File: src/rtl/alu_share_pkg.sv
// alu_share_pkg: FSM state type and arbiter index width shared by the scheduler files
package alu_share_pkg;
  typedef enum logic [1:0] {IDLE, WAIT, CAPTURE} state_e;
  localparam int NUM_REQ_MAX = 8;
  localparam int ID_W = $clog2(NUM_REQ_MAX);
endpackage

File: src/rtl/rr_arbiter.sv
// rr_arbiter: combinational round-robin pick of the first request at or after ptr, wrapping
module rr_arbiter
  import alu_share_pkg::*;
#(
  parameter int N = 4
) (
  input  logic [N-1:0]    req,
  input  logic [ID_W-1:0] ptr,
  output logic [N-1:0]    gnt,
  output logic [ID_W-1:0] idx,
  output logic            any
);
  logic [N-1:0]  w_rot;
  logic [ID_W:0] w_sum;
  assign w_rot = N'({req, req} >> ptr);
  // Walk offsets from far to near so the nearest set bit wins
  always_comb begin
    idx   = '0;
    w_sum = '0;
    for (int k = N - 1; k >= 0; k--) begin
      if (w_rot[k]) begin
        w_sum = {1'b0, ptr} + (ID_W + 1)'(k);
        idx   = (w_sum >= (ID_W + 1)'(N)) ? ID_W'(w_sum - (ID_W + 1)'(N)) : w_sum[ID_W-1:0];
      end
    end
  end
  assign any = |req;
  assign gnt = any ? N'(1) << idx : '0;
endmodule

File: src/rtl/alu_share_sched.sv
// alu_share_sched: round-robin time-sharing of one ALU among NUM_REQ requesters, one op in flight
module alu_share_sched
  import alu_share_pkg::*;
#(
  parameter int NUM_REQ = 4,
  parameter int DATA_W  = 8,
  parameter int OP_W    = 3,
  parameter int ALU_LAT = 1,
  parameter int CNT_W   = 16
) (
  input  logic                      clk,
  input  logic                      reset,
  input  logic [NUM_REQ-1:0]        req_valid,
  input  logic [NUM_REQ*DATA_W-1:0] req_a,
  input  logic [NUM_REQ*DATA_W-1:0] req_b,
  input  logic [NUM_REQ*OP_W-1:0]   req_op,
  output logic [NUM_REQ-1:0]        req_ready,
  output logic [NUM_REQ-1:0]        rsp_valid,
  output logic [DATA_W-1:0]         rsp_r,
  output logic [DATA_W-1:0]         alu_a,
  output logic [DATA_W-1:0]         alu_b,
  output logic [OP_W-1:0]           alu_op,
  input  logic [DATA_W-1:0]         alu_r,
  output logic                      busy,
  output logic [CNT_W-1:0]          ops_done
);
  localparam int LAT_W = $clog2(ALU_LAT + 1);
  state_e            r_state, w_next;
  logic [ID_W-1:0]   r_ptr, r_id, w_gid, w_ptr_nxt;
  logic [NUM_REQ-1:0] w_gnt;
  logic              w_any, w_issue;
  logic [LAT_W-1:0]  r_cnt;
  rr_arbiter #(.N(NUM_REQ)) u_arb (
    .req(req_valid),
    .ptr(r_ptr),
    .gnt(w_gnt),
    .idx(w_gid),
    .any(w_any)
  );
  assign w_ptr_nxt = (w_gid == ID_W'(NUM_REQ - 1)) ? '0 : w_gid + 1'b1;
  assign busy      = r_state != IDLE;
  // req_ready is gated by reset so every output reads 0 while reset is held
  always_comb begin
    w_issue   = (r_state == IDLE) && w_any && !reset;
    req_ready = w_issue ? w_gnt : '0;
    w_next    = (r_state == IDLE) ? (w_any ? WAIT : IDLE) :
                (r_state == WAIT) ? ((r_cnt == LAT_W'(1)) ? CAPTURE : WAIT) : IDLE;
  end
  always_ff @(posedge clk or posedge reset) begin
    if (reset) begin
      r_state   <= IDLE;
      r_ptr     <= '0;
      r_id      <= '0;
      r_cnt     <= '0;
      alu_a     <= '0;
      alu_b     <= '0;
      alu_op    <= '0;
      rsp_valid <= '0;
      rsp_r     <= '0;
      ops_done  <= '0;
    end else begin
      r_state   <= w_next;
      rsp_valid <= (r_state == CAPTURE) ? NUM_REQ'(1) << r_id : '0;
      if (w_issue) begin
        alu_a  <= DATA_W'(req_a >> (DATA_W * w_gid));
        alu_b  <= DATA_W'(req_b >> (DATA_W * w_gid));
        alu_op <= OP_W'(req_op >> (OP_W * w_gid));
        r_id   <= w_gid;
        r_cnt  <= LAT_W'(ALU_LAT);
        r_ptr  <= w_ptr_nxt;
      end
      if (r_state == WAIT) r_cnt <= r_cnt - 1'b1;
      if (r_state == CAPTURE) begin
        rsp_r    <= alu_r;
        ops_done <= ops_done + 1'b1;
      end
    end
  end
  a_ready_onehot: assert property (@(posedge clk) disable iff (reset) $onehot0(req_ready));
  a_rsp_onehot:   assert property (@(posedge clk) disable iff (reset) $onehot0(rsp_valid));
  a_rsp_granted:  assert property (@(posedge clk) disable iff (reset) (|rsp_valid) |-> $past(r_state == CAPTURE));
endmodule

File: config.mk
export PLATFORM = asap7
export DESIGN_NAME = alu_share_sched
export DESIGN_NICKNAME = d
export VERILOG_FILES = /design/src/rtl/alu_share_pkg.sv /design/src/rtl/rr_arbiter.sv /design/src/rtl/alu_share_sched.sv
export SDC_FILE = /design/constraint.sdc
export NUM_CORES = 1
export LEC_CHECK = 0
export BUFFER_PORTS_ARGS = -buffer_cell BUFx2_ASAP7_75t_R
export CAP_MARGIN = 10
export CORE_MARGIN = 1
export CORE_UTILIZATION = 48
export CORNER = BC
export DETAILED_ROUTE_END_ITERATION = 16
export PLACE_DENSITY = 0.87
export SETUP_SLACK_MARGIN = 30.0
export SLEW_MARGIN = 10
export SYNTH_ARGS = -nofsm -noshare
export SYNTH_HDL_FRONTEND = slang
export SYNTH_HIERARCHICAL = 1
export SYNTH_MINIMUM_KEEP_SIZE = 0
export SYNTH_SLANG_ARGS = --single-unit
File: constraint.sdc
# times in ps, capacitances in fF
create_clock -name clk -period 360 [get_ports clk]
set_input_delay 54 -clock clk [delete_from_list [all_inputs] [get_ports clk]]
set_output_delay 54 -clock clk [all_outputs]
set_load 1 [all_outputs]
File: asap7_excerpts/config.mk
# Some lines of asap7/config.mk
# The design's config.mk overrides what is set with ?=.
export DONT_USE_CELLS          = *x1p*_ASAP7* *xp*_ASAP7*
export DONT_USE_CELLS          += SDF* ICG*
export PLACE_DENSITY ?= 0.60
export MIN_ROUTING_LAYER       ?= M2
export MIN_CLK_ROUTING_LAYER   ?= M4
export MAX_ROUTING_LAYER       ?= M7
File: asap7_excerpts/tech.lef
# Some lines of asap7/lef/asap7_tech_1x_201209.lef
LAYER M2
  TYPE ROUTING ;
  DIRECTION HORIZONTAL ;
  WIDTH 0.018 ;
  PITCH 0.045 0.036 ;
END M2
LAYER M3
  TYPE ROUTING ;
  DIRECTION VERTICAL ;
  PITCH 0.036 ;
  WIDTH 0.018 ;
END M3
LAYER M4
  TYPE ROUTING ;
  DIRECTION HORIZONTAL ;
  PITCH 0.048 ;
  WIDTH 0.024 ;
END M4
LAYER M5
  TYPE ROUTING ;
  DIRECTION VERTICAL ;
  PITCH 0.048 ;
  WIDTH 0.024 ;
END M5
LAYER M6
  TYPE ROUTING ;
  DIRECTION HORIZONTAL ;
  PITCH 0.064 ;
  WIDTH 0.032 ;
END M6
LAYER M7
  TYPE ROUTING ;
  DIRECTION VERTICAL ;
  PITCH 0.064 ;
  WIDTH 0.032 ;
  TYPE ROUTING ;
  DIRECTION VERTICAL ;
END M7
# Some lines of asap7/lef/asap7sc7p5t_28_R_1x_220121a.lef
SITE asap7sc7p5t
  CLASS CORE ;
  SIZE 0.054 BY 0.270 ;
END asap7sc7p5t
File: asap7_excerpts/setRC.tcl
# Some lines of asap7/setRC.tcl
# Resistance in kohm and capacitance in fF, per um of wire. Final timing uses extracted values instead.
set_layer_rc -layer M2 -resistance 4.62311E-02 -capacitance 1.84542E-01
set_layer_rc -layer M3 -resistance 3.63251E-02 -capacitance 1.53955E-01
set_layer_rc -layer M4 -resistance 2.03083E-02 -capacitance 1.89434E-01
set_layer_rc -layer M5 -resistance 1.93005E-02 -capacitance 1.71593E-01
set_layer_rc -layer M6 -resistance 1.18619E-02 -capacitance 1.76146E-01
set_layer_rc -layer M7 -resistance 1.25311E-02 -capacitance 1.47030E-01
set_wire_rc -signal -resistance 3.23151E-02 -capacitance 1.73323E-01
set_wire_rc -clock -resistance 5.13971E-02 -capacitance 1.44549E-01
File: asap7_excerpts/cells.lib
/* Excerpt of the cell library that the flow read, with its values unchanged. Cells: for some kinds
   of gate, the type with the most instances after synthesis (run 1). Some cells of the worst setup
   path after layout (run 1) are included. Some of that path's arcs have their delay table, with
   only the index points near the path's slews and loads. Of an arc's conditions, only those that
   set its delay on the path are kept. The other tables are samples, cut to their first index
   points. All files have the units and conditions of the first. Everything else is left out. */
/* asap7/lib/NLDM/asap7sc7p5t_AO_RVT_FF_nldm_211120.lib.gz */
library (asap7sc7p5t_AO_RVT_FF_nldm_211120) {
  delay_model : table_lookup;
  capacitive_load_unit (1,ff);
  leakage_power_unit : "1pW";
  time_unit : "1ps";
  voltage_unit : "1V";
  input_threshold_pct_fall : 50;
  input_threshold_pct_rise : 50;
  nom_temperature : 0;
  nom_voltage : 0.77;
  output_threshold_pct_fall : 50;
  output_threshold_pct_rise : 50;
  slew_lower_threshold_pct_fall : 10;
  slew_lower_threshold_pct_rise : 10;
  slew_upper_threshold_pct_fall : 90;
  slew_upper_threshold_pct_rise : 90;
  operating_conditions (PVT_0P77V_0C) {
    process : 1;
    temperature : 0;
    voltage : 0.77;
  }
  cell (AO21x1_ASAP7_75t_R) {
    area : 0.08748;
    leakage_power () {
      value : 82.0151;
    }
    pin (Y) {
      direction : output;
      function : "(A1 * A2) + (B)";
    }
    pin (A1) {
      direction : input;
      capacitance : 0.620008;
    }
    pin (A2) {
      direction : input;
      capacitance : 0.634173;
    }
    pin (B) {
      direction : input;
      capacitance : 0.634463;
    }
  }
}
/* asap7/lib/NLDM/asap7sc7p5t_INVBUF_RVT_FF_nldm_220122.lib.gz */
library (asap7sc7p5t_INVBUF_RVT_FF_nldm_211120) {
  lu_table_template (delay_template_7x7_x1) {
    variable_1 : input_net_transition;
    variable_2 : total_output_net_capacitance;
  }
  cell (BUFx3_ASAP7_75t_R) {
    area : 0.08748;
    pin (Y) {
      direction : output;
      function : "A";
      timing () {
        related_pin : "A";
        timing_sense : positive_unate;
        timing_type : combinational;
        cell_fall (delay_template_7x7_x1) {
          index_1 ("5, 10, 20, 40");
          index_2 ("1.44, 2.88, 5.76");
          values ( \
            "12.1753, 13.7857, 16.5021", \
            "13.7892, 15.4008, 18.1104", \
            "16.8735, 18.4813, 21.196", \
            "21.4569, 23.1935, 26.0286" \
          );
        }
      }
    }
    pin (A) {
      direction : input;
      capacitance : 0.693513;
    }
  }
  cell (INVx1_ASAP7_75t_R) {
    area : 0.04374;
    leakage_power () {
      value : 32.6162;
    }
    pin (Y) {
      direction : output;
      function : "!A";
      timing () {
        related_pin : "A";
        timing_sense : negative_unate;
        timing_type : combinational;
        cell_fall (delay_template_7x7_x1) {
          index_1 ("5, 10");
          index_2 ("11.52, 23.04");
          values ( \
            "29.7051, 56.2699", \
            "31.2557, 57.8164" \
          );
        }
      }
    }
    pin (A) {
      direction : input;
      capacitance : 0.683716;
    }
  }
}
/* asap7/lib/NLDM/asap7sc7p5t_OA_RVT_FF_nldm_211120.lib.gz */
library (asap7sc7p5t_OA_RVT_FF_nldm_211120) {
  lu_table_template (delay_template_7x7_x1) {
    variable_1 : input_net_transition;
    variable_2 : total_output_net_capacitance;
  }
  cell (OA211x2_ASAP7_75t_R) {
    area : 0.11664;
    pin (Y) {
      direction : output;
      function : "(A1 * B * C) + (A2 * B * C)";
      timing () {
        related_pin : "C";
        timing_sense : positive_unate;
        timing_type : combinational;
        when : "(A1 * A2 * B)";
        cell_fall (delay_template_7x7_x1) {
          index_1 ("40, 80, 160");
          index_2 ("1.44, 2.88");
          values ( \
            "39.046, 41.9706", \
            "51.105, 54.2167", \
            "68.6112, 72.0345" \
          );
        }
      }
    }
    pin (A1) {
      direction : input;
      capacitance : 0.541166;
    }
    pin (A2) {
      direction : input;
      capacitance : 0.570419;
    }
    pin (B) {
      direction : input;
      capacitance : 0.437017;
    }
    pin (C) {
      direction : input;
      capacitance : 0.447261;
    }
  }
}
/* asap7/lib/NLDM/asap7sc7p5t_SIMPLE_RVT_FF_nldm_211120.lib.gz */
library (asap7sc7p5t_SIMPLE_RVT_FF_nldm_250407) {
  lu_table_template (delay_template_7x7) {
    variable_1 : input_net_transition;
    variable_2 : total_output_net_capacitance;
  }
  cell (NAND2x1_ASAP7_75t_R) {
    area : 0.08748;
    cell_leakage_power : 73.0228;
    leakage_power () {
      value : 73.0228;
    }
    pin (Y) {
      direction : output;
      function : "(!A) + (!B)";
    }
    pin (A) {
      direction : input;
      capacitance : 1.07898;
    }
    pin (B) {
      direction : input;
      capacitance : 1.08055;
    }
  }
  cell (OR4x1_ASAP7_75t_R) {
    area : 0.10206;
    pin (Y) {
      direction : output;
      function : "(A) + (B) + (C) + (D)";
      timing () {
        related_pin : "A";
        timing_sense : positive_unate;
        timing_type : combinational;
        cell_fall (delay_template_7x7) {
          index_1 ("5, 10, 20");
          index_2 ("0.72, 1.44, 2.88");
          values ( \
            "21.6998, 24.5747, 29.284", \
            "22.7491, 25.6279, 30.3266", \
            "25.4538, 28.3186, 33.0125" \
          );
        }
      }
    }
    pin (A) {
      direction : input;
      capacitance : 0.65693;
    }
    pin (B) {
      direction : input;
      capacitance : 0.613645;
    }
    pin (C) {
      direction : input;
      capacitance : 0.612334;
    }
    pin (D) {
      direction : input;
      capacitance : 0.630443;
    }
  }
}
/* asap7/lib/NLDM/asap7sc7p5t_SEQ_RVT_FF_nldm_220123.lib */
library (asap7sc7p5t_SEQ_RVT_FF_nldm_220123) {
  power_lut_template (passive_power_template_7x1) {
    variable_1 : input_transition_time;
  }
  cell (DFFASRHQNx1_ASAP7_75t_R) {
    area : 0.37908;
    leakage_power () {
      value : 190.671;
    }
    pin (QN) {
      direction : output;
      function : "IQN";
    }
    pin (CLK) {
      direction : input;
      capacitance : 0.503152;
      internal_power () {
        when : "(!D * !RESETN * !SETN * !QN)";
        rise_power (passive_power_template_7x1) {
          index_1 ("5, 10");
          values ( \
            "0.3345, 0.32966" \
          );
        }
      }
    }
    pin (D) {
      direction : input;
      capacitance : 0.623429;
    }
    pin (RESETN) {
      direction : input;
      capacitance : 0.802909;
    }
    pin (SETN) {
      direction : input;
      capacitance : 1.16446;
    }
    ff (IQN,IQNN) {
      clear : "!SETN";
      clocked_on : "CLK";
      next_state : "!D";
      preset : "!RESETN";
    }
  }
}
Cells and area after synthesis (run 1), for the excerpt's cell types
- cells by type (library cell ; count ; area (µm²)):
    INVx1 ; 85 ; 3.718
    DFFASRHQNx1 ; 56 ; 21.228
    NAND2x1 ; 27 ; 2.362
    AO21x1 ; 26 ; 2.274
    OA211x2 ; 23 ; 2.683
    OR4x1 ; 6 ; 0.612
    BUFx3 ; 3 ; 0.262
    other types (24) ; 188 ; 20.281
    total ; 414 ; 53.421

Worst setup path after layout (run 1), arc by arc
Loads are pin plus wire capacitance. Wire resistance can move a delay away from a plain table lookup.
- path kind: register to register
- clock arrival at the launching flip-flop: 44.1 ps
- arc by arc (library cell ; arc ; edge in and out ; wire delay to the input (ps) ; input slew (ps) ; load capacitance (fF) ; cell delay (ps) ; arrival at the output (ps)):
    DFFASRHQNx1 ; CLK->QN ; rise->rise ; 0.0 ; 37.8 ; 1.97 ; 50.3 ; 94.4
    INVx3 ; A->Y ; rise->fall ; 0.1 ; 21.9 ; 9.31 ; 14.4 ; 108.9
    BUFx3 ; A->Y ; fall->fall ; 0.4 ; 21.9 ; 1.81 ; 17.7 ; 127.0
    BUFx3 ; A->Y ; fall->fall ; 0.2 ; 6.9 ; 3.51 ; 14.8 ; 141.9
    OR4x1 ; A->Y ; fall->fall ; 0.4 ; 9.6 ; 0.68 ; 22.5 ; 164.8
    AND4x1 ; C->Y ; fall->fall ; 0.0 ; 9.8 ; 1.14 ; 14.3 ; 179.1
    AOI211x1 ; C->Y ; fall->rise ; 0.1 ; 8.4 ; 4.87 ; 25.4 ; 204.5
    OR2x2 ; A->Y ; rise->rise ; 0.2 ; 49.9 ; 1.54 ; 24.6 ; 229.4
    INVx1 ; A->Y ; rise->fall ; 0.1 ; 9.3 ; 13.35 ; 33.4 ; 262.9
    OA211x2 ; C->Y ; fall->fall ; 3.9 ; 73.6 ; 0.82 ; 47.8 ; 314.6
    AO21x1 ; B->Y ; fall->fall ; 0.1 ; 11.1 ; 1.83 ; 19.4 ; 334.1
    OAI22x1 ; B2->Y ; fall->rise ; 0.3 ; 13.5 ; 0.80 ; 11.8 ; 346.2
- arrival: 346.3 ps
- data required time: 389.7 ps
- setup slack: 43.4 ps

==> results of run 1 <==
==> cell families after synthesis <==
logic type	synth area share, %
AOI/OAI and AO/OA	24.7
xor gates and xnor gates	4.69
buffers and inverters	11.4
DFF	39.7
other	0.164
and+or+nand+nor	19.3
==> report_power, final <==
group	switching, mW	leakage (nW)	internal (mW)
logic	0.496	26.7	0.482
registers	0.0756	6.19	0.328
clock network	0.0784	0.609	0.0438
==> metrics by stage <==
step | utilization (%) | instance area [µm²] | hold WS (ps) | worst slack, ps | total power, mW
finish | 63.5 | 68.3 | 31.2 | 43.4 | 1.50
floorplan | - | 55.8 | 37.3 | 85.7 | 1.19
global placement | 62.2 | 66.9 | 38.7 | 41.7 | 1.34
global route | 63.5 | 68.3 | 29.6 | 31.0 | 1.56
detailed placement | 62.2 | 66.9 | 39.1 | 36.7 | 1.36
CTS | 63.3 | 68.0 | 30.2 | 33.3 | 1.49
==> registers in the layout, summed over array words and instances, names as in the netlist <==
name / flops
alu_a: 8
alu_b: 8
alu_op: 3
ops_done: 16
r_cnt: 1
r_id: 3
r_ptr: 3
r_state: 2
rsp_r: 8
rsp_valid: 4
==> layer usage <==
metal	track usage (%)	wire [µm]	vias up	part of all wire, %
M4	4.01	158	70	13
M2	20.4	411	2292	33
M6	0	0	0	0
M3	19.2	606	329	49
M7	0	0	-	0
M5	3.48	65	0	5.2
M1	-	-	1667	-
==> layout by cell type (no fill, tap or decap), types with 2 or more instances in the layout <==
cell	Yosys	layout
OAI22x1	19	19
BUFx3	3	13
BUFx2	24	146
XNOR2x1	7	7
OR4x2	3	3
OR3x1	16	16
NOR3x1	2	2
AND4x1	6	6
OAI21x1	24	24
INVx5	0	2
NOR2x1	4	4
AOI211x1	2	2
OR2x2	24	24
INVx1	85	83
OA211x2	23	23
NAND2x1	27	27
OR4x1	6	6
OR5x1	6	6
AND3x1	3	3
TIEHIx1	1	56
AND2x2	11	11
AO21x1	26	26
XNOR2x2	8	8
DFFASRHQNx1	56	56
OA21x2	20	20
==> layout make-up <==
cell class	instances	area, µm²
fill	565	39.2
multi-input combinational	241	26.0
sequential	56	21.2
timing repair buffer	155	11.6
inverter	86	3.88
tie	57	2.49
tap	76	2.22
clock buffer	6	0.598
clock inverter	2	0.204
timing repair inverter	1	0.0875
==> how the worst min path moves through the flow <==
stage,startpoint,to,slack [ps]
2_1_floorplan,alu_a[0],alu_a[0],37
4_1_cts,req_b[26],alu_b[2],30
3_5_place_dp,alu_b[2],alu_b[2],39
6_report,req_b[26],alu_b[2],31
3_3_place_gp,alu_b[0],alu_b[0],39
5_1_grt,req_b[26],alu_b[2],30
==> repair_timing <==
item | 4_1_cts | 5_1_grt
setup buffers | 3 | 2
endpoints found under the setup margin | 4 | 3
cloned | 0 | 1
pin swaps | 0 | 0
gates resized for setup | 4 | 0
==> worst max-delay path, delay by kind of cell, from the launching register on <==
kind | cells | cell delay (ps)
buffers and inverters | 4 | 80
DFF | 1 | 50
and+or+nand+nor | 3 | 61
AOI/OAI and AO/OA | 4 | 104
==> metrics.md, run 1 <==
| Metric | Value |
|---|---|
| Setup crit end | alu_b[3] |
| Hold-fix buffers, CTS | 0 |
| Final TNS setup | 0 ps |
| Reg2Reg Setup Slack | 43 ps |
| Post-Place Cells | 666 |
| Synth area leaders | DFFASRHQNx1 40%, INVx1 7.0%, OAI21x1 5.2%, OAI22x1 5.2%, OA211x2 5.0% |
| First-pass GRT wire length | 2030 µm |
| Max-slew violation count | 0 |
| DRC | 0 |
| Initial core utilization | 49.7% |
| Worst hold path depth | 4 |
| Fin. Hold Viols | 0 |
| Std-Cell Rows | 38 |
| First-pass DRT Iterations | 3 |
| Congestion Overflow GR | 0 |
| Crit path arrival time | 346 ps |
| CP Cell Sequence | INVx3 -> BUFx3 -> BUFx3 -> OR4x1 -> AND4x1 -> AOI211x1 -> OR2x2 -> INVx1 -> OA211x2 -> AO21x1 -> OAI22x1 |
| GP Congestion | 0.557 |
| Worst hold path class | in2reg |
| Count of state elements after synthesis | 56 |
| Synth cell count leaders | 85 x INVx1, 56 x DFFASRHQNx1, 27 x NAND2x1 |
| RSZ-0062 raised after global routing | false |
| Max_slew headroom | 60.4% |
| Main synth FF type | DFFASRHQNx1 |
| Initial DRC Count | 119 |
| Asr flop ratio synth | 100% |
| Critical R2R Capture | alu_b[3] |
| CP Launch Point | r_ptr[0] |
| Die span in y | 12.5 µm |
| Vias/cell | 6.41 |
| CTS sink cnt | 56 |
| Reg clk slew, reported paths | 39 ps |
| Post-detail-place hpwl | 992 µm |
| CTS Root Cell | BUFx2 |
| Total core area | 107 µm² |
| Clock Tree Buf Depth | 2 |
| ANT cells | 0 |
| Final Skew | 4.76 ps |
| P_leak | 33.5 nW |
| Most common cell in the synthesized netlist | INVx1 |
| Least-Margin Pin Slew | 127 ps |
| Avg Cell Area, Syn | 0.129 µm² |
| Fin crit share | 87.9% |
| Register area share after synthesis | 39.7% |
| Synth top area share | 39.7% |
| P&R area growth vs syn | 27.8% |
| Worst reg2reg startpoint | r_ptr[0] |
| Reg2Reg Depth | 11 |
| Post-synth top area cell | DFFASRHQNx1 |
| Worst skew pair latency | 44 ps |
| Number of global-route vias before repair | 4,317 |
| Post-detailed-route wirelength per cell | 1.83 µm |
| Most used cell, CP | BUFx3 |
| Pwr/cell area | 22,000 nW/µm² |
| Worst-path fanout max | 21 |
| WL final | 1240 µm |
| I/O Buffers | 141 |
| Fmax | 3160 MHz |
| Maxcap violations | 0 |
| Post-route insts no fill | 680 |
| CTS Buf Count | 5 |
| Ys Warns | 33 |
| DR vias | 4,358 |
| CP required | 390 ps |
| Setup crit end kind | flip-flop |
| Die width | 12.5 µm |
| Nets | 693 |
| Synthesized area | 53.4 µm² |
| H-tree lvl count | 2 |
| Distinct cells, synth | 31 |
| WS Path Type | reg2reg |
| # setup viols final | 0 |
| I/O pins | 142 |
| Status | finished clean |
| Minimum clock period | 317 ps |
| CP max-delay cell | DFFASRHQNx1 |
| Syn Inst Count | 414 |
| GRT Total Usage | 9.59% |
| CTS tree | done |
| Routed Antenna Nets | 0 |
| Critical Path Source Type | flip-flop |
| Maximum number of pins on one net before global-route repair | 57 |
| Worst vdd ir | 7.99 mV |
| Die area | 157 µm² |
| Max incr delay on CP | 50 ps |
| Fraction of layout cells with a size suffix above 1 | 42.7% |
No activity file was read; power rests on OpenSTA's default activity.
==> inputs of run 2 (changes only) <==
GPL_TIMING_DRIVEN = 0   (was default)
==> metrics.md, run 2 (synthesized netlist as in run 1, its figures left out) <==
| Metric | Value |
|---|---|
| Status | finished clean |
| Largest Register | ops_done |
| Post-detail-place hpwl | 982 µm (-0.99%) |
| Worst hold path class | in2reg |
| Max_slew headroom | 42.7% (-18 points) |
| ANT cells | 0 (unchanged) |
| Pwr/cell area | 21,500 nW/µm² (-2.3%) |
| Worst-path fanout max | 57 (+170%) |
| Setup crit end kind | output pin |
| Post-CTS Setup Bufs | 0 (-3) |
| Worst vdd ir | 7.16 mV (-10%) |
| Crit path arrival time | 263 ps (-83 ps) |
| Hold-fix buffers, CTS | 0 (unchanged) |
| Die width | 12.5 µm (unchanged) |
| Die span in y | 12.5 µm (unchanged) |
| Number of global-route vias before repair | 4,280 (-0.86%) |
| FF+latch area | 21.2 µm² (unchanged) |
| DR vias | 4,358 (unchanged) |
| Critical Path Source Type | input pin |
| Max-slew violation count | 0 (unchanged) |
| Multi-input gate area | 26.0 µm² (unchanged) |
| GP Congestion | 0.576 (+3.4%) |
| Std-Cell Rows | 38 (unchanged) |
| Maximum number of pins on one net before global-route repair | 58 (+1.8%) |
| Max FFs per register | 16 (unchanged) |
| CP required | 306 ps (-84 ps) |
| Post-detailed-route wirelength per cell | 1.71 µm (-6.1%) |
| Reg2Reg Depth | 11 (unchanged) |
| GRT Total Usage | 9.21% (-0.39 points) |
| Hold Path Sink | alu_a[6] |
| Reg2Reg Setup Slack | 67 ps (+23 ps) |
| Fillers | 592 (+4.8%) |
| Post-route insts no fill | 692 (+1.8%) |
| Congestion Overflow GR | 0 (unchanged) |
| Vias/cell | 6.30 (-1.7%) |
| Reg clk slew, reported paths | 37 ps (about the same) |
| Worst reg2reg startpoint | r_ptr[0] |
| Maxcap violations | 0 (unchanged) |
| Final TNS setup | 0 ps (unchanged) |
| P_leak | 34.1 nW (+1.6%) |
| Minimum clock period | 317 ps (+0.264 ps) |
| Critical R2R Capture | alu_op[1] |
| Post-Place Cells | 684 (+2.7%) |
| CTS Buf Count | 5 (unchanged) |
| # setup viols final | 0 (unchanged) |
| Fin crit share | 88.0% (about the same) |
| Total power draw | 1.48 mW (-1.5%) |
| PostCTS Resize Cnt | 0 (-4) |
| Clock Tree Buf Depth | 2 (unchanged) |
| WS Path Type | in2out |
| P&R area growth vs syn | 28.9% |
| Worst hold path depth | 4 (unchanged) |
| CTS tree | done |
| CTS Root Cell | BUFx2 |
| Most frequent cells in the layout | 169 x BUFx2, 82 x INVx1, 56 x DFFASRHQNx1, 56 x TIEHIx1, 27 x NAND2x1 |
| Fmax | 3160 MHz (about the same) |
| Fraction of layout cells with a size suffix above 1 | 44.0% (+1.3 points) |
| First-pass GRT wire length | 1970 µm (-2.7%) |
| HP Start | req_a[30] |
| Routed Antenna Nets | 0 (unchanged) |
| I/O pins | 142 (unchanged) |
| I/O Buffers | 139 (-1.4%) |
| Least-Margin Pin Slew | 183 ps (+56.6 ps) |
| WL final | 1190 µm (-4.4%) |
| Die area | 157 µm² (unchanged) |
| Final Skew | 6.16 ps (+1.40 ps) |
| Initial DRC Count | 119 (unchanged) |
| CTS sink cnt | 56 (unchanged) |
| First-pass DRT Iterations | 4 (+1) |
| H-tree lvl count | 2 (unchanged) |
| Worst skew pair latency | 45 ps (about the same) |
| Fin. Hold Viols | 0 (unchanged) |
| RSZ-0062 raised after global routing | false |
| Total core area | 107 µm² (unchanged) |
| Initial core utilization | 49.7% (unchanged) |
| Most common cell after layout, fill and taps aside | BUFx2 |
| Nets | 705 (+1.7%) |
| DRC | 0 (unchanged) |
run 2: worst max-delay path by stage:
stage                         from           end  cells past startpoint
after global placement       reset  req_ready[2]                      7
after CTS                 r_ptr[0]  req_ready[1]                      8
after detailed placement     reset  req_ready[2]                      7
after floorplan           r_ptr[0]      r_ptr[1]                     11
after global routing         reset  req_ready[2]                      7
final                        reset  req_ready[2]                      7
run 2: worst max-delay path, stage by stage:
cell	delay, ps
BUFx2	13
INVx2	67
AND4x1	31
BUFx2	21
BUFx2	34
AND2x2	23
BUFx2	14
run 2: area by class of cell:
class | count | area share, %
timing repair buffer | 139 | 14.7
clock inverter | 2 | 0.275
sequential | 56 | 30.8
tap | 76 | 3.22
buffer | 29 | 3.35
clock buffer | 6 | 0.635
multi-input combinational | 241 | 37.8
tie | 57 | 3.62
inverter | 86 | 5.59
run 2: layer usage:
| layer | share of wire (%) | wire (µm) | GRT usage [%] |
|---|---|---|---|
| M7 | 0 | 0 | 0 |
| M6 | 0 | 0 | 0 |
| M5 | 6.0 | 71 | 3.58 |
| M4 | 11 | 129 | 3.82 |
| M3 | 48 | 573 | 18.1 |
| M2 | 35 | 412 | 19.7 |
run 2: where the power goes:
group | leakage, nW | total [mW] | internal, mW | switching (mW)
clock | 0.408 | 0.105 | 0.0275 | 0.0776
combinational | 27.5 | 0.983 | 0.483 | 0.500
sequential | 6.19 | 0.394 | 0.329 | 0.0651
total | 34.1 | 1.48 | 0.839 | 0.642
run 2: stage by stage:
step	instance area [µm²]	hold WS, ps	util [%]	setup WS (ps)
floorplan	55.8	37.3	-	85.7
global placement	68.2	38.6	63.4	41.1
detailed placement	68.2	38.5	63.4	39.8
CTS	68.8	31.2	64.0	34.1
global route	68.8	29.4	64.1	32.7
finish	68.8	31.4	64.1	43.2
==> inputs of run 3 (changes only) <==
ABC_AREA = 1   (was default)
PLACE_DENSITY = 0.86   (was 0.87)
==> metrics.md, run 3 <==
| Metric | Value |
|---|---|
| Post-synth top area cell | DFFASRHQNx1 |
| CTS Buf Count | 5 (unchanged) |
| Most frequent cells in the layout | 152 x BUFx2, 87 x INVx1, 56 x DFFASRHQNx1, 56 x TIEHIx1, 54 x NOR2x1 |
| Most common cell in the synthesized netlist | INVx1 |
| Vias/cell | 5.79 (-8.1%) |
| Worst reg2reg startpoint | r_ptr[0] |
| CP max-delay cell | DFFASRHQNx1 |
| Main synth FF type | DFFASRHQNx1 |
| Syn Inst Count | 441 (+6.5%) |
| WL M2 | 365 µm (-11%) |
| FF+latch area | 21.2 µm² (unchanged) |
| CP Launch Point | r_ptr[0] |
| Setup crit end kind | output pin |
| Reg2Reg Setup Slack | 44 ps (-22 ps) |
| Least-Margin Pin Slew | 218 ps (+34.2 ps) |
| Ys Warns | 33 (unchanged) |
| Congestion Overflow GR | 0 (unchanged) |
| Reg2Reg Depth | 17 (+6) |
| Worst vdd ir | 9.12 mV (+27%) |
| Count of state elements after synthesis | 56 (unchanged) |
| Synth top area share | 37.8% (-1.9 points) |
| Max incr delay on CP | 50 ps (-18 ps) |
| First-pass DRT Iterations | 3 (-1) |
| Critical Path Source Type | flip-flop |
| Maximum number of pins on one net before global-route repair | 63 (+8.6%) |
| P_int | 0.903 mW (+7.6%) |
| Die span in y | 12.8 µm (+2.1%) |
| Std-Cell Rows | 39 (+2.6%) |
| Switching Fraction | 46.8% (+3.5 points) |
| Max FFs per register | 16 (unchanged) |
| Nets | 743 (+5.4%) |
| Final Util | 64.8% (+0.77 points) |
| Die area | 164 µm² (+4.2%) |
| I/O Buffers | 141 (+1.4%) |
| DR vias | 4,237 (-2.8%) |
| Total core area | 113 µm² (+5.3%) |
| Most common cell after layout, fill and taps aside | BUFx2 |
| Maxcap violations | 0 (unchanged) |
| Post-detail-place hpwl | 948 µm (-3.5%) |
| CP required | 306 ps (about the same) |
| Routed Antenna Nets | 0 (unchanged) |
| Final Skew | 3.87 ps (-2.29 ps) |
| P_sw | 0.796 mW (+24%) |
| H-tree lvl count | 2 (unchanged) |
| Die width | 12.8 µm (+2.1%) |
| Synth area leaders | DFFASRHQNx1 38%, NOR2x1 8.6%, INVx1 6.9%, OAI21x1 6.7%, NAND2x1 6.2% |
| Number of global-route vias before repair | 4,399 (+2.8%) |
| Synth cell count leaders | 89 x INVx1, 56 x DFFASRHQNx1, 55 x NOR2x1 |
| Reg clk slew, reported paths | 25 ps (-12 ps) |
| CTS Root Cell | BUFx4 |
| Distinct cells, synth | 32 (+3.2%) |
| Max-slew violation count | 0 (unchanged) |
| Crit path arrival time | 269 ps (+6 ps) |
| Worst skew pair latency | 47 ps (+2 ps) |
| CTS sink cnt | 56 (unchanged) |
| GRT Total Usage | 8.68% (-0.53 points) |
| Asr flop ratio synth | 100% (unchanged) |
| DRC | 0 (unchanged) |
| Worst hold path class | in2reg |
| Register area share after synthesis | 37.8% (-1.9 points) |
| I/O pins | 142 (unchanged) |
| Fraction of layout cells with a size suffix above 1 | 37.5% (-6.5 points) |
| WL final | 1140 µm (-3.7%) |
| Pwr/cell area | 23,200 nW/µm² (+7.6%) |
| Synthesized area | 56.1 µm² (+5.0%) |
| Fin. Hold Viols | 0 (unchanged) |
| Logic pwr share | 72.1% (+5.8 points) |
| ANT cells | 0 (unchanged) |
| Fmax | 3100 MHz (-1.8%) |
| Minimum clock period | 323 ps (+5.74 ps) |
| CP Cell Sequence | INVx2 -> BUFx12f -> INVx8 -> NAND2x2 -> OAI21x1 -> OAI21x1 -> BUFx3 -> AOI21x1 -> NOR2x2 -> NAND2x2 -> NOR2x2 -> AND3x1 -> BUFx3 |
| Fillers | 603 (+1.9%) |
| Fin crit share | 89.6% (+1.6 points) |
| Flop pwr share | 20.3% (-6.3 points) |
| Worst-path fanout max | 8 (-86%) |
| Clock Tree Buf Depth | 2 (unchanged) |
| WS Path Type | reg2out |
| Hold-fix buffers, CTS | 0 (unchanged) |
| Initial DRC Count | 64 (-46%) |
| Status | finished clean |
| M4 routed WL | 166 µm (+29%) |
| Avg Cell Area, Syn | 0.127 µm² (-1.4%) |
| P_leak | 36.2 nW (+6.4%) |
| Multi-input gate area | 28.5 µm² (+9.7%) |
| RSZ-0062 raised after global routing | true |
| Largest Register | ops_done |
| M3 routed WL | 557 µm (-2.8%) |
| Clock power share | 7.6% (+0.5 points) |
| GP Congestion | 0.548 (-4.8%) |
| First-pass GRT wire length | 1880 µm (-4.5%) |
| Critical R2R Capture | alu_b[6] |
| P&R area growth vs syn | 30.7% |
| # setup viols final | 0 (unchanged) |
| Post-detailed-route wirelength per cell | 1.56 µm (-9.0%) |
| Final TNS setup | 0 ps (unchanged) |
| CTS tree | done |
| Setup crit end | req_ready[0] |
| Max_slew headroom | 32.0% (-11 points) |
| Initial core utilization | 49.6% (-0.11 points) |
## run 3: what timing repair did
item                                   in CTS  in global routing
cloned                                      0                  0
pin swaps                                   3                  6
gates resized for setup                     1                  6
endpoints found under the hold margin       0                  0
setup buffers                               3                  6
setup endpoints to repair                   3                  4
## run 3: layout make-up
type | count | area share, %
repair buffers | 150 | 15.2
clock inverters | 3 | 1.05
flip-flops and latches | 56 | 28.9
plain buffers | 21 | 2.60
tie cells | 57 | 3.40
multi-input cells | 266 | 38.9
well taps | 78 | 3.10
inverters | 96 | 6.08
clock buffers | 5 | 0.696
## run 3: routing by layer
layer / GRT usage, % / vias to the layer above
M7: 0 / -
M5: 3.06 / 2
M4: 6.15 / 59
M1: - / 1731
M6: 0 / 0
M3: 17.6 / 258
M2: 15.9 / 2187
## run 3: how the worst min path moves through the flow
stage / slack [ps] / start / to / cells after the start
after global routing: 15 / alu_r[5] / rsp_r[5] / 2
after detailed placement: 39 / r_ptr[1] / r_ptr[1] / 1
after global placement: 38 / r_ptr[1] / r_ptr[1] / 1
final: 18 / alu_r[5] / rsp_r[5] / 2
after CTS: 16 / alu_r[2] / rsp_r[2] / 2
after floorplan: 37 / r_ptr[1] / r_ptr[1] / 1
## run 3: cells by family after synthesis
kind of cell	Yosys count	synth area share [%]
other cells	2	0.156
compound gates	116	22.9
xor+xnor	14	4.00
flops	56	37.8
buf+inv	117	11.3
simple gates	136	23.8
## run 3: worst max-delay path: cells and delay by family, from the launching register on
family          cells  cell delay [ps]
compound gates      3               36
buf+inv             5               66
flops               1               50
simple gates        5               65
## run 3: per-stage QoR
stage	area [µm²]	cells	setup slack (ps)	hold slack (ps)	power (mW)
after floorplan	58.5	496	68.8	36.8	1.35
after global placement	71.1	715	50.8	38.1	1.52
after detailed placement	71.1	715	48.1	38.7	1.53
after CTS	72.7	726	32.8	16.5	1.68
after global routing	73.4	732	26.6	14.5	1.77
final	73.4	732	37.4	17.8	1.70
## run 3: power groups by stage
stage	Combinational, mW	Clock [mW]	Sequential, mW
finish	1.22	0.129	0.344
global route	1.28	0.140	0.349
CTS	1.20	0.132	0.344
detailed placement	1.18	0	0.351
global placement	1.17	0	0.349
floorplan	1.01	0	0.344
